===== src/rtl/prog_ctr_seq.sv =====
// prog_ctr_seq: program-counter sequencer for the 3BC fetch path.
// Holds the current instruction address and selects the next PC each cycle
// (increment, taken relative branch, taken absolute branch), and tracks the
// program run state IDLE -> RUN -> DONE -> IDLE.
// Optional feature macro: PC_BRANCH_COUNT_EN enables the saturating
// taken-branch counter on branch_count; without it branch_count is tied to 0.
module prog_ctr_seq #(
   parameter int PC_W = 10
) (
   input  logic            clk,
   input  logic            reset,
   input  logic            start,
   input  logic [PC_W-1:0] start_addr,
   input  logic            stall,
   input  logic            halt,
   input  logic            branch_abs_en,
   input  logic            branch_rel_en,
   input  logic            taken,
   input  logic [9:0]      target,
   output logic [PC_W-1:0] prog_ctr,
   output logic            running,
   output logic            done,
   output logic [15:0]     branch_count
);

   typedef enum logic [1:0] {
      ST_IDLE = 2'd0,
      ST_RUN  = 2'd1,
      ST_DONE = 2'd2
   } state_t;

   state_t          state_reg, state_next;
   logic [PC_W-1:0] pc_reg, pc_next;
   logic            branch_fire;
   logic            start_accept;

   // Target interpretations: unsigned address for absolute, two's-complement
   // offset for relative (sign-extended so the add wraps modulo 2^PC_W).
   logic [PC_W-1:0] abs_tgt;
   logic [PC_W-1:0] rel_off;
   assign abs_tgt = PC_W'(target);
   assign rel_off = PC_W'($signed(target));

   // State and PC registers; reset wins over every other input.
   always_ff @(posedge clk) begin
      if (reset) begin
         state_reg <= ST_IDLE;
         pc_reg    <= '0;
      end else begin
         state_reg <= state_next;
         pc_reg    <= pc_next;
      end
   end

   // Next-state / next-PC selection with stall > halt > abs > rel > increment.
   always_comb begin
      state_next   = state_reg;
      pc_next      = pc_reg;
      branch_fire  = 1'b0;
      start_accept = 1'b0;
      case (state_reg)
         ST_IDLE: begin
            if (start) begin
               pc_next      = start_addr;
               state_next   = ST_RUN;
               start_accept = 1'b1;
            end
         end
         ST_RUN: begin
            if (!stall) begin
               if (halt) begin
                  state_next = ST_DONE;
               end else if (branch_abs_en && taken) begin
                  pc_next     = abs_tgt;
                  branch_fire = 1'b1;
               end else if (branch_rel_en && taken) begin
                  pc_next     = pc_reg + rel_off;
                  branch_fire = 1'b1;
               end else begin
                  pc_next = pc_reg + PC_W'(1);
               end
            end
         end
         ST_DONE: begin
            state_next = ST_IDLE;
         end
         default: begin
            state_next = ST_IDLE;
         end
      endcase
   end

   assign prog_ctr = pc_reg;
   assign running  = (state_reg == ST_RUN);
   assign done     = (state_reg == ST_DONE);

`ifdef PC_BRANCH_COUNT_EN
   logic [15:0] bc_reg;

   // Saturating count of taken branches, cleared when a new program starts.
   always_ff @(posedge clk) begin
      if (reset) begin
         bc_reg <= '0;
      end else if (start_accept) begin
         bc_reg <= '0;
      end else if (branch_fire && (bc_reg != 16'hFFFF)) begin
         bc_reg <= bc_reg + 16'd1;
      end
   end

   assign branch_count = bc_reg;
`else
   logic unused_bc_sigs;
   assign unused_bc_sigs = branch_fire ^ start_accept;
   assign branch_count   = 16'd0;
`endif

endmodule

===== config.mk =====
export PLATFORM = asap7
export DESIGN_NAME = prog_ctr_seq
export DESIGN_NICKNAME = d
export VERILOG_FILES = /design/src/rtl/prog_ctr_seq.sv
export SDC_FILE = /design/constraint.sdc
export NUM_CORES = 1
export LEC_CHECK = 0
export ABC_CLOCK_PERIOD_IN_PS = 445
export BUFFER_PORTS_ARGS = -buffer_cell BUFx4_ASAP7_75t_R
export CAP_MARGIN = 20
export CORE_ASPECT_RATIO = 0.6
export CORE_MARGIN = 0.75
export CORE_UTILIZATION = 41
export CORNER = BC
export CTS_CLUSTER_SIZE = 24
export DETAILED_ROUTE_END_ITERATION = 12
export PLACE_DENSITY = 0.67
export SKIP_CTS_REPAIR_TIMING = 1
export SLEW_MARGIN = 20
export SYNTH_ARGS = -nofsm -noshare
export SYNTH_HDL_FRONTEND = slang
export SYNTH_SLANG_ARGS = --single-unit
export TNS_END_PERCENT = 10

===== constraint.sdc =====
# times in ps, capacitances in fF
create_clock -name clk -period 445 [get_ports clk]
set_input_delay 0 -clock clk [delete_from_list [all_inputs] [get_ports clk]]
set_output_delay 0 -clock clk [all_outputs]
set_load 2 [all_outputs]

* Word-level counts from Yosys, hierarchy flattened
Index checks and enable logic that the tools add are counted.
Word-level totals: register bits after elaboration 12, output and inout bits 28, logic and storage cells 26
Operators by class: add/sub/neg operators 2, equal/unequal tests 6, mux-type cells 10, reduce and logical (&&, ||, !) cells 6
Operators with widths (number):
- $mux W10 | 5
- $pmux W10 S2 | 1
- $add A10 B1 Y10 const B | 1
- $add A10 B10 Y10 | 1
- $ne A2 B2 Y1 const B | 4
- $mux W2 | 3
- $pmux W2 S2 | 1
- $reduce_and A4 Y1 | 1
- $reduce_and A3 Y1 | 1
- $eq A2 B1 Y1 const B | 1
- $eq A2 B2 Y1 const B | 1
- $logic_and A1 B1 Y1 | 2
- $logic_not A2 Y1 | 1
- $reduce_bool A2 Y1 | 1

* Depth between registers and ports, before layout
Gate-level depths: netlist of run 1.
word-level depth 6, gate-level depth with buffers 11, mapped depth without buffers 10

* Least setup slack after synthesis of run 1
OpenSTA, ideal clock, no wires.
kind register to register, from register pc_reg[0] (netlist: prog_ctr[0]), to register pc_reg[8] (netlist: prog_ctr[8]), library setup time 15.2 ps, arrival 213.2 ps, setup slack 216.6 ps, stages on the path, launching flop included 10, clock period less this slack 228.4 ps, path through DFFHQNx1 AO21x1 FAx1 INVx1 OR3x1 AO32x1 AOI221x1 AO221x1 XOR2x2 OA211x2
Between the ends: word-level cells in the longest chain between the ends 6, elaborated cells between the ends (all ways) 7, classes of those cells add/sub: 2; mux: 5
Ends and longest elaborated chain:
- start: declaration | RTL line 33 | logic [PC_W-1:0] pc_reg, pc_next;
- start signal: assignment | RTL line 51 | pc_reg <= pc_next;
- $add A10 B1 Y10 / $add A10 B10 Y10 (equally long branches) | RTL line 80, 77
- $mux W10 (*) | RTL line 76 | end else if (branch_rel_en && taken) begin
- $mux W10 (*) | RTL line 73 | end else if (branch_abs_en && taken) begin
- $mux W10 (*) | RTL line 71 | if (halt) begin
- $mux W10 (*) | RTL line 70 | if (!stall) begin
- $pmux W10 S2 (*) | RTL line 61 | case (state_reg)
Every way passes the cells marked *; elsewhere a longest branch is shown, timed or not. The select of a mux whose other input is x is not followed. A chain may end at the register's enable or synchronous reset.

* Worst setup path after layout of run 1
from register state_reg[1], to register pc_reg[0] (netlist: prog_ctr[0])
Between the ends: word-level cells in the longest chain between the ends 3, elaborated cells between the ends (all ways) 8, classes of those cells eq/ne: 4; mux: 1; reduce/logical: 3
Ends and longest elaborated chain:
- start: declaration | RTL line 32 | state_t state_reg, state_next;
- start signal: assignment | RTL line 50 | state_reg <= state_next;
- $eq A2 B1 Y1 / $logic_not A2 Y1 (equally long branches) | RTL line 61
- $ne A2 B2 Y1 (no line) / $reduce_bool A2 Y1 (equally long branches)
- $reduce_and A4 Y1 (no line)
Parallel ways exist; a longest one is shown, timed or not.

==> results of run 1 <==
## cells by family after synthesis
group / synth area share [%]
AOI/OAI and AO/OA: 35.7
xor gates and xnor gates: 9.35
adders and majority gates: 1.92
buffers and inverters: 14.0
DFF: 14.4
other: 0.180
and+or+nand+nor: 24.6
## area by class of cell
| type | count | area [um2] | share of cell area (%) |
|---|---|---|---|
| Tie cell | 16 | 0.700 | 2.46 |
| Inverter | 23 | 1.04 | 3.63 |
| Tap cell | 42 | 1.22 | 4.30 |
| Clock buffer | 3 | 0.219 | 0.768 |
| Sequential cell | 12 | 3.50 | 12.3 |
| Multi-Input combinational cell | 156 | 17.4 | 61.1 |
| Timing Repair Buffer | 45 | 4.42 | 15.5 |
## worst register-to-register path, stage by stage (launching register included)
cell and delay, ps:
DFFHQNx1 59, NAND2x1 54, INVx1 48, OA211x2 46, AO21x1 16, OA211x2 22
## per-stage QoR
step	total power, uW	instances	instance area [um2]
5_1_grt	174	297	28.5
3_3_place_gp	143	288	27.8
2_1_floorplan	125	235	25.0
4_1_cts	166	291	28.1
6_report	167	297	28.5
3_5_place_dp	143	288	27.8
## report_power, final
part	switching (uW)	internal [uW]
combinational	42.4	48.7
clock	14.8	9.16
sequential	5.43	46.4
total	62.6	104
## cells in the final DEF, fill, tap and decap left out, types with 2 or more instances in the layout
cell / netlist / routed
OR2x2: 5 / 5
OR5x1: 2 / 2
AND3x1: 16 / 16
AND4x1: 3 / 3
OA211x2: 12 / 12
AO22x1: 2 / 2
AOI21x1: 4 / 4
AOI221x1: 2 / 2
AO221x1: 3 / 3
AO21x1: 26 / 26
DFFHQNx1: 12 / 12
AND2x2: 7 / 7
XNOR2x2: 8 / 8
INVx1: 21 / 21
INVx2: 2 / 2
BUFx2: 22 / 9
TIELOx1: 1 / 16
AO31x2: 2 / 2
NAND2x1: 8 / 8
MAJx2: 2 / 2
XNOR2x1: 2 / 2
NAND3x1: 2 / 2
BUFx4: 0 / 39
NOR2x1: 5 / 5
OAI21x1: 7 / 7
OR3x1: 13 / 13
XOR2x2: 4 / 4
OA21x2: 11 / 11
AO32x1: 2 / 2
## worst max path at each step
stage / startpoint / end / slack, ps / cells after the start
after floorplan: prog_ctr[0]$_SDFFE_PP0P_ / prog_ctr[8]$_SDFFE_PP0P_ / 217 / 9
after global placement: taken / prog_ctr[8]$_SDFFE_PP0P_ / 189 / 11
after detailed placement: taken / prog_ctr[8]$_SDFFE_PP0P_ / 186 / 11
after CTS: state_reg[1]$_SDFFE_PP0P_ / prog_ctr[0]$_SDFFE_PP0P_ / 203 / 5
after global routing: state_reg[1]$_SDFFE_PP0P_ / prog_ctr[0]$_SDFFE_PP0P_ / 190 / 5
final: state_reg[1]$_SDFFE_PP0P_ / prog_ctr[0]$_SDFFE_PP0P_ / 202 / 5
## routing by layer
metal | vias up | track usage, % | share of wire (%)
M1 | 814 | - | -
M2 | 1107 | 21.5 | 43
M3 | 141 | 14.8 | 44
M4 | 40 | 2.35 | 9.1
M5 | 0 | 1.82 | 3.7
M6 | 0 | 0 | 0
M7 | - | 0 | 0
==> impl_metrics.py, run 1 <==
metrics = {
    "finish": {
        "final_core_util_pct": 50.6,
        "nFillCells": 328,
        "diodes": 0,
        "fin_nets": 286,
        "drive_gt1_share_pct": 41.6,
        "largest_reg_flops": 10,
        "syn_to_final_growth_pct": 17.1,
    },
    "clock_tree": {
        "clock_path_buffers": 2,
        "clkSinkCount": 12,
        "cts_made_buffers": 3,
        "clkTransAtPathRegs_ps": 17,
        "insertion_delay_ps": 32,
        "cts-root-buf": "BUFx2",
        "cts_htree_levels": 1,
        "cts_tree": "built",
    },
    "min_path": {
        "hp-class": "in2reg",
        "hp-start": "reset",
        "min_to": "prog_ctr[6]$_SDFFE_PP0P_",
        "whs_path_depth": 4,
    },
    "synthesis": {
        "synth.avg_cell_area_um2": 0.111,
        "seq_area_frac_synth_pct": 14.4,
        "synthFlopType": "DFFHQNx1",
        "synth_top_cells_by_count": "AO21x1 (26), BUFx2 (22), INVx1 (21), AND3x1 (16), OR3x1 (13)",
        "synth.largest_area_cell": "DFFHQNx1",
        "yosys_warnings": 1,
        "ys_top_cells_by_area": "DFFHQNx1 (14%), AO21x1 (9.3%), BUFx2 (6.6%)",
        "synth_cell_type_count": 39,
        "yosysTopAreaCellShare_pct": 14.4,
        "synthCells": 220,
        "ys_ff_latch": 12,
        "syn_area_um2": 24.3,
        "async_flop_share_pct": 0,
        "yosysMostFrequentCell": "AO21x1",
    },
    "grt": {
        "grt_pass1_vias": 1965,
        "grt_pass1_wl_um": 927,
        "grt_remaining_overflow": 0,
        "grt_start_max_net_pins": 16,
        "grt_use_total_pct": 8.32,
    },
    "route": {
        "antenna_left": 0,
        "viasPerCell": 7.08,
        "vias": 2102,
        "drt_wl_total_um": 574,
        "firstDrtPassIters": 3,
        "first_iter_violations": 32,
        "wire_per_inst_um": 1.93,
        "dr_wl_m4_um": 52,
        "wl_m3_um": 250,
        "drcViolationCount": 0,
        "wl_m2_um": 249,
    },
    "critical_path": {
        "critPathMostFrequentCell": "OA211x2",
        "r2r_end": "prog_ctr[0]$_SDFFE_PP0P_",
        "worst-path-max-fanout": 14,
        "cp-end-kind": "flop",
        "worst_ep_required_time_ps": 477,
        "path_delay_family": "compound AO/OA/AOI/OAI gates",
        "crit_slowest_cell": "DFFHQNx1",
        "worstRegToRegCells": 5,
        "slowest_delay_ps": 59,
        "worstSetupPathType": "reg2reg",
        "timing.critical_path.cells": "NAND2x1 > INVx1 > OA211x2 > AO21x1 > OA211x2",
        "cp_num_buf_inv": 1,
        "cp-start-kind": "flop",
        "r2r_slack_ps": 202,
        "r2r-start": "state_reg[1]$_SDFFE_PP0P_",
        "cp.arrival_ps": 275,
    },
    "placement": {
        "pre_cts_ws_ps": 186,
        "gp_congestion": 0.569,
        "dp_hpwl_um": 454,
        "portBuffers": 39,
    },
    "die": {
        "core_area_um2": 56.3,
        "die_w_um": 11.4,
        "start_util_pct": 43.2,
        "die-area_um2": 85.5,
        "num_io_pins": 56,
        "rows": 21,
        "die_h_um": 7.47,
    },
    "timing": {
        "period_needed_ps": 243,
        "whs_ps": 3.36,
        "slew_headroom_pct": 73.7,
        "setup_viol": 0,
        "max_clock_freq_mhz": 4120,
        "setup_slack_ps": 202,
        "finClkSkew_ps": 2.89,
        "slew_violations": 0,
        "tightest_slew_ps": 84.2,
        "final.period_utilization_pct": 54.6,
        "hold_viol": 0,
        "rsz0062_at_grt": "no",
        "setup-tns-final_ps": 0,
    },
    "power": {
        "p_leak_uw": 0.0181,
        "ir_drop_uv": 2300,
        "power_density_mw_per_mm2": 5860,
    },
    "outcome": {
        "status": "complete, no violations",
    },
    "job": {
        "drv_cap": 0,
    },
}
Note: power is estimated with default switching activity, not from simulation.
==> inputs of run 2 (changes only) <==
ABC_CLOCK_PERIOD_IN_PS = 200   (was 445)
PLACE_DENSITY = 0.7   (was 0.67)
clock period = 200 ps   (was 445 ps; I/O delays follow)
==> impl_metrics.py, run 2 (synthesized netlist as in run 1, its figures left out) <==
metrics = {
    "outcome": {
        "status": "finished, violations left",
        "violations": "negative setup slack",
    },
    "timing": {
        "final.period_utilization_pct": 114,
        "setup_slack_ps": -27.1,
        "finClkSkew_ps": 1.97,
        "setup_viol": 5,
        "tightest_slew_ps": 58.8,
        "hold_viol": 0,
        "period_needed_ps": 227,
        "rsz0062_at_grt": "yes",
        "slew_headroom_pct": 81.6,
        "max_clock_freq_mhz": 4400,
        "slew_violations": 0,
    },
    "finish": {
        "seq_area_um2": 3.50,
        "drive_gt1_share_pct": 49.0,
        "multi_input_area_um2": 17.4,
        "nFillCells": 326,
        "mostFrequentLayoutCells": "BUFx4 (39), BUFx3 (29), AO21x1 (25), INVx1 (20)",
        "layout_commonest_cell": "BUFx4",
        "diodes": 0,
        "layoutNonFillerInstCount": 328,
        "final_core_util_pct": 55.7,
        "largest_reg_flops": 10,
        "syn_to_final_growth_pct": 28.9,
        "fin_nets": 317,
    },
    "min_path": {
        "min_to": "prog_ctr[6]$_SDFFE_PP0P_",
        "hp-class": "in2reg",
        "hp-start": "start_addr[6]",
        "whs_path_depth": 4,
    },
    "job": {
        "drv_cap": 0,
    },
    "die": {
        "start_util_pct": 43.2,
        "num_io_pins": 56,
        "die-area_um2": 85.5,
        "die_h_um": 7.47,
        "rows": 21,
        "core_area_um2": 56.3,
        "die_w_um": 11.4,
    },
    "critical_path": {
        "worstSetupPathType": "reg2reg",
        "worst-path-max-fanout": 3,
        "r2r_slack_ps": -27,
        "r2r_end": "prog_ctr[8]$_SDFFE_PP0P_",
        "cp-start-kind": "flop",
        "worst_ep_required_time_ps": 225,
        "r2r-start": "prog_ctr[0]$_SDFFE_PP0P_",
        "worstRegToRegCells": 9,
        "cp-end-kind": "flop",
        "cp.arrival_ps": 252,
    },
    "placement": {
        "gp_congestion": 0.570,
        "placed_cells": 317,
        "portBuffers": 39,
        "dp_hpwl_um": 483,
    },
    "route": {
        "wire_per_inst_um": 1.86,
        "firstDrtPassIters": 4,
        "vias": 2272,
        "wl_m2_um": 249,
        "wl_m3_um": 274,
        "viasPerCell": 6.93,
        "drt_wl_total_um": 611,
        "antenna_left": 0,
        "drcViolationCount": 0,
        "first_iter_violations": 47,
        "dr_wl_m4_um": 65,
    },
    "clock_tree": {
        "insertion_delay_ps": 31,
        "cts_made_buffers": 3,
        "clkSinkCount": 12,
        "cts_htree_levels": 1,
        "clock_path_buffers": 2,
        "cts-root-buf": "BUFx2",
        "clkTransAtPathRegs_ps": 19,
        "cts_tree": "built",
    },
    "grt": {
        "grt_remaining_overflow": 0,
        "grt_start_max_net_pins": 14,
        "grt_pass1_wl_um": 984,
        "grt_pass1_vias": 2107,
        "grt_use_total_pct": 8.75,
    },
    "power": {
        "power_density_mw_per_mm2": 12700,
        "ir_drop_uv": 5120,
        "p_leak_uw": 0.0213,
    },
}
run 2: cell type report:
cell class,count,area share [%]
clock buffer,3,0.697
inverter,23,3.35
multi-input combinational,156,55.6
sequential,12,11.2
tap,42,3.91
tie,16,2.23
timing repair buffer,76,23.1
run 2: worst max path at each step:
stage	start	to	slack, ps	cells after the start
5_1_grt	prog_ctr[0]$_SDFFE_PP0P_	prog_ctr[8]$_SDFFE_PP0P_	-33	9
6_report	prog_ctr[0]$_SDFFE_PP0P_	prog_ctr[8]$_SDFFE_PP0P_	-27	9
3_3_place_gp	prog_ctr[0]$_SDFFE_PP0P_	prog_ctr[8]$_SDFFE_PP0P_	-29	9
2_1_floorplan	prog_ctr[0]$_SDFFE_PP0P_	prog_ctr[8]$_SDFFE_PP0P_	-26	9
3_5_place_dp	prog_ctr[0]$_SDFFE_PP0P_	prog_ctr[8]$_SDFFE_PP0P_	-33	9
4_1_cts	prog_ctr[0]$_SDFFE_PP0P_	prog_ctr[8]$_SDFFE_PP0P_	-30	9
run 2: layer usage:
metal | share of wire (%) | track usage, %
M2 | 41 | 21.0
M5 | 3.4 | 1.43
M6 | 0 | 0
M3 | 45 | 17.1
M4 | 11 | 2.86
M7 | 0 | 0
run 2: worst max-delay path: stages, from the launching register on:
cell and delay (ps):
DFFHQNx1 40, AO21x2 24, FAx1 20, INVx1 12
OR3x1 20, AO32x2 30, AOI221x1 12, AO221x1 18
XOR2x2 24, OA211x2 18
run 2: per-stage QoR:
step	cell area [um2]	power (uW)	setup slack [ps]	setup TNS (ps)	hold slack, ps
finish	31.4	400	-27.1	-77.9	2.29
global route	31.4	414	-32.7	-108	2.50
CTS	30.7	395	-29.9	-67.7	-17.3
detailed placement	30.5	344	-33.3	-120	18.3
global placement	30.5	343	-28.8	-104	18.0
floorplan	25.0	279	-26.4	-77.1	-0.538
run 2: power by group:
part	switching [uW]	internal, uW	total, uW
Clock	34.2	20.4	54.6
Combinational	104	129	233
Sequential	8.75	103	112
Total	147	253	400
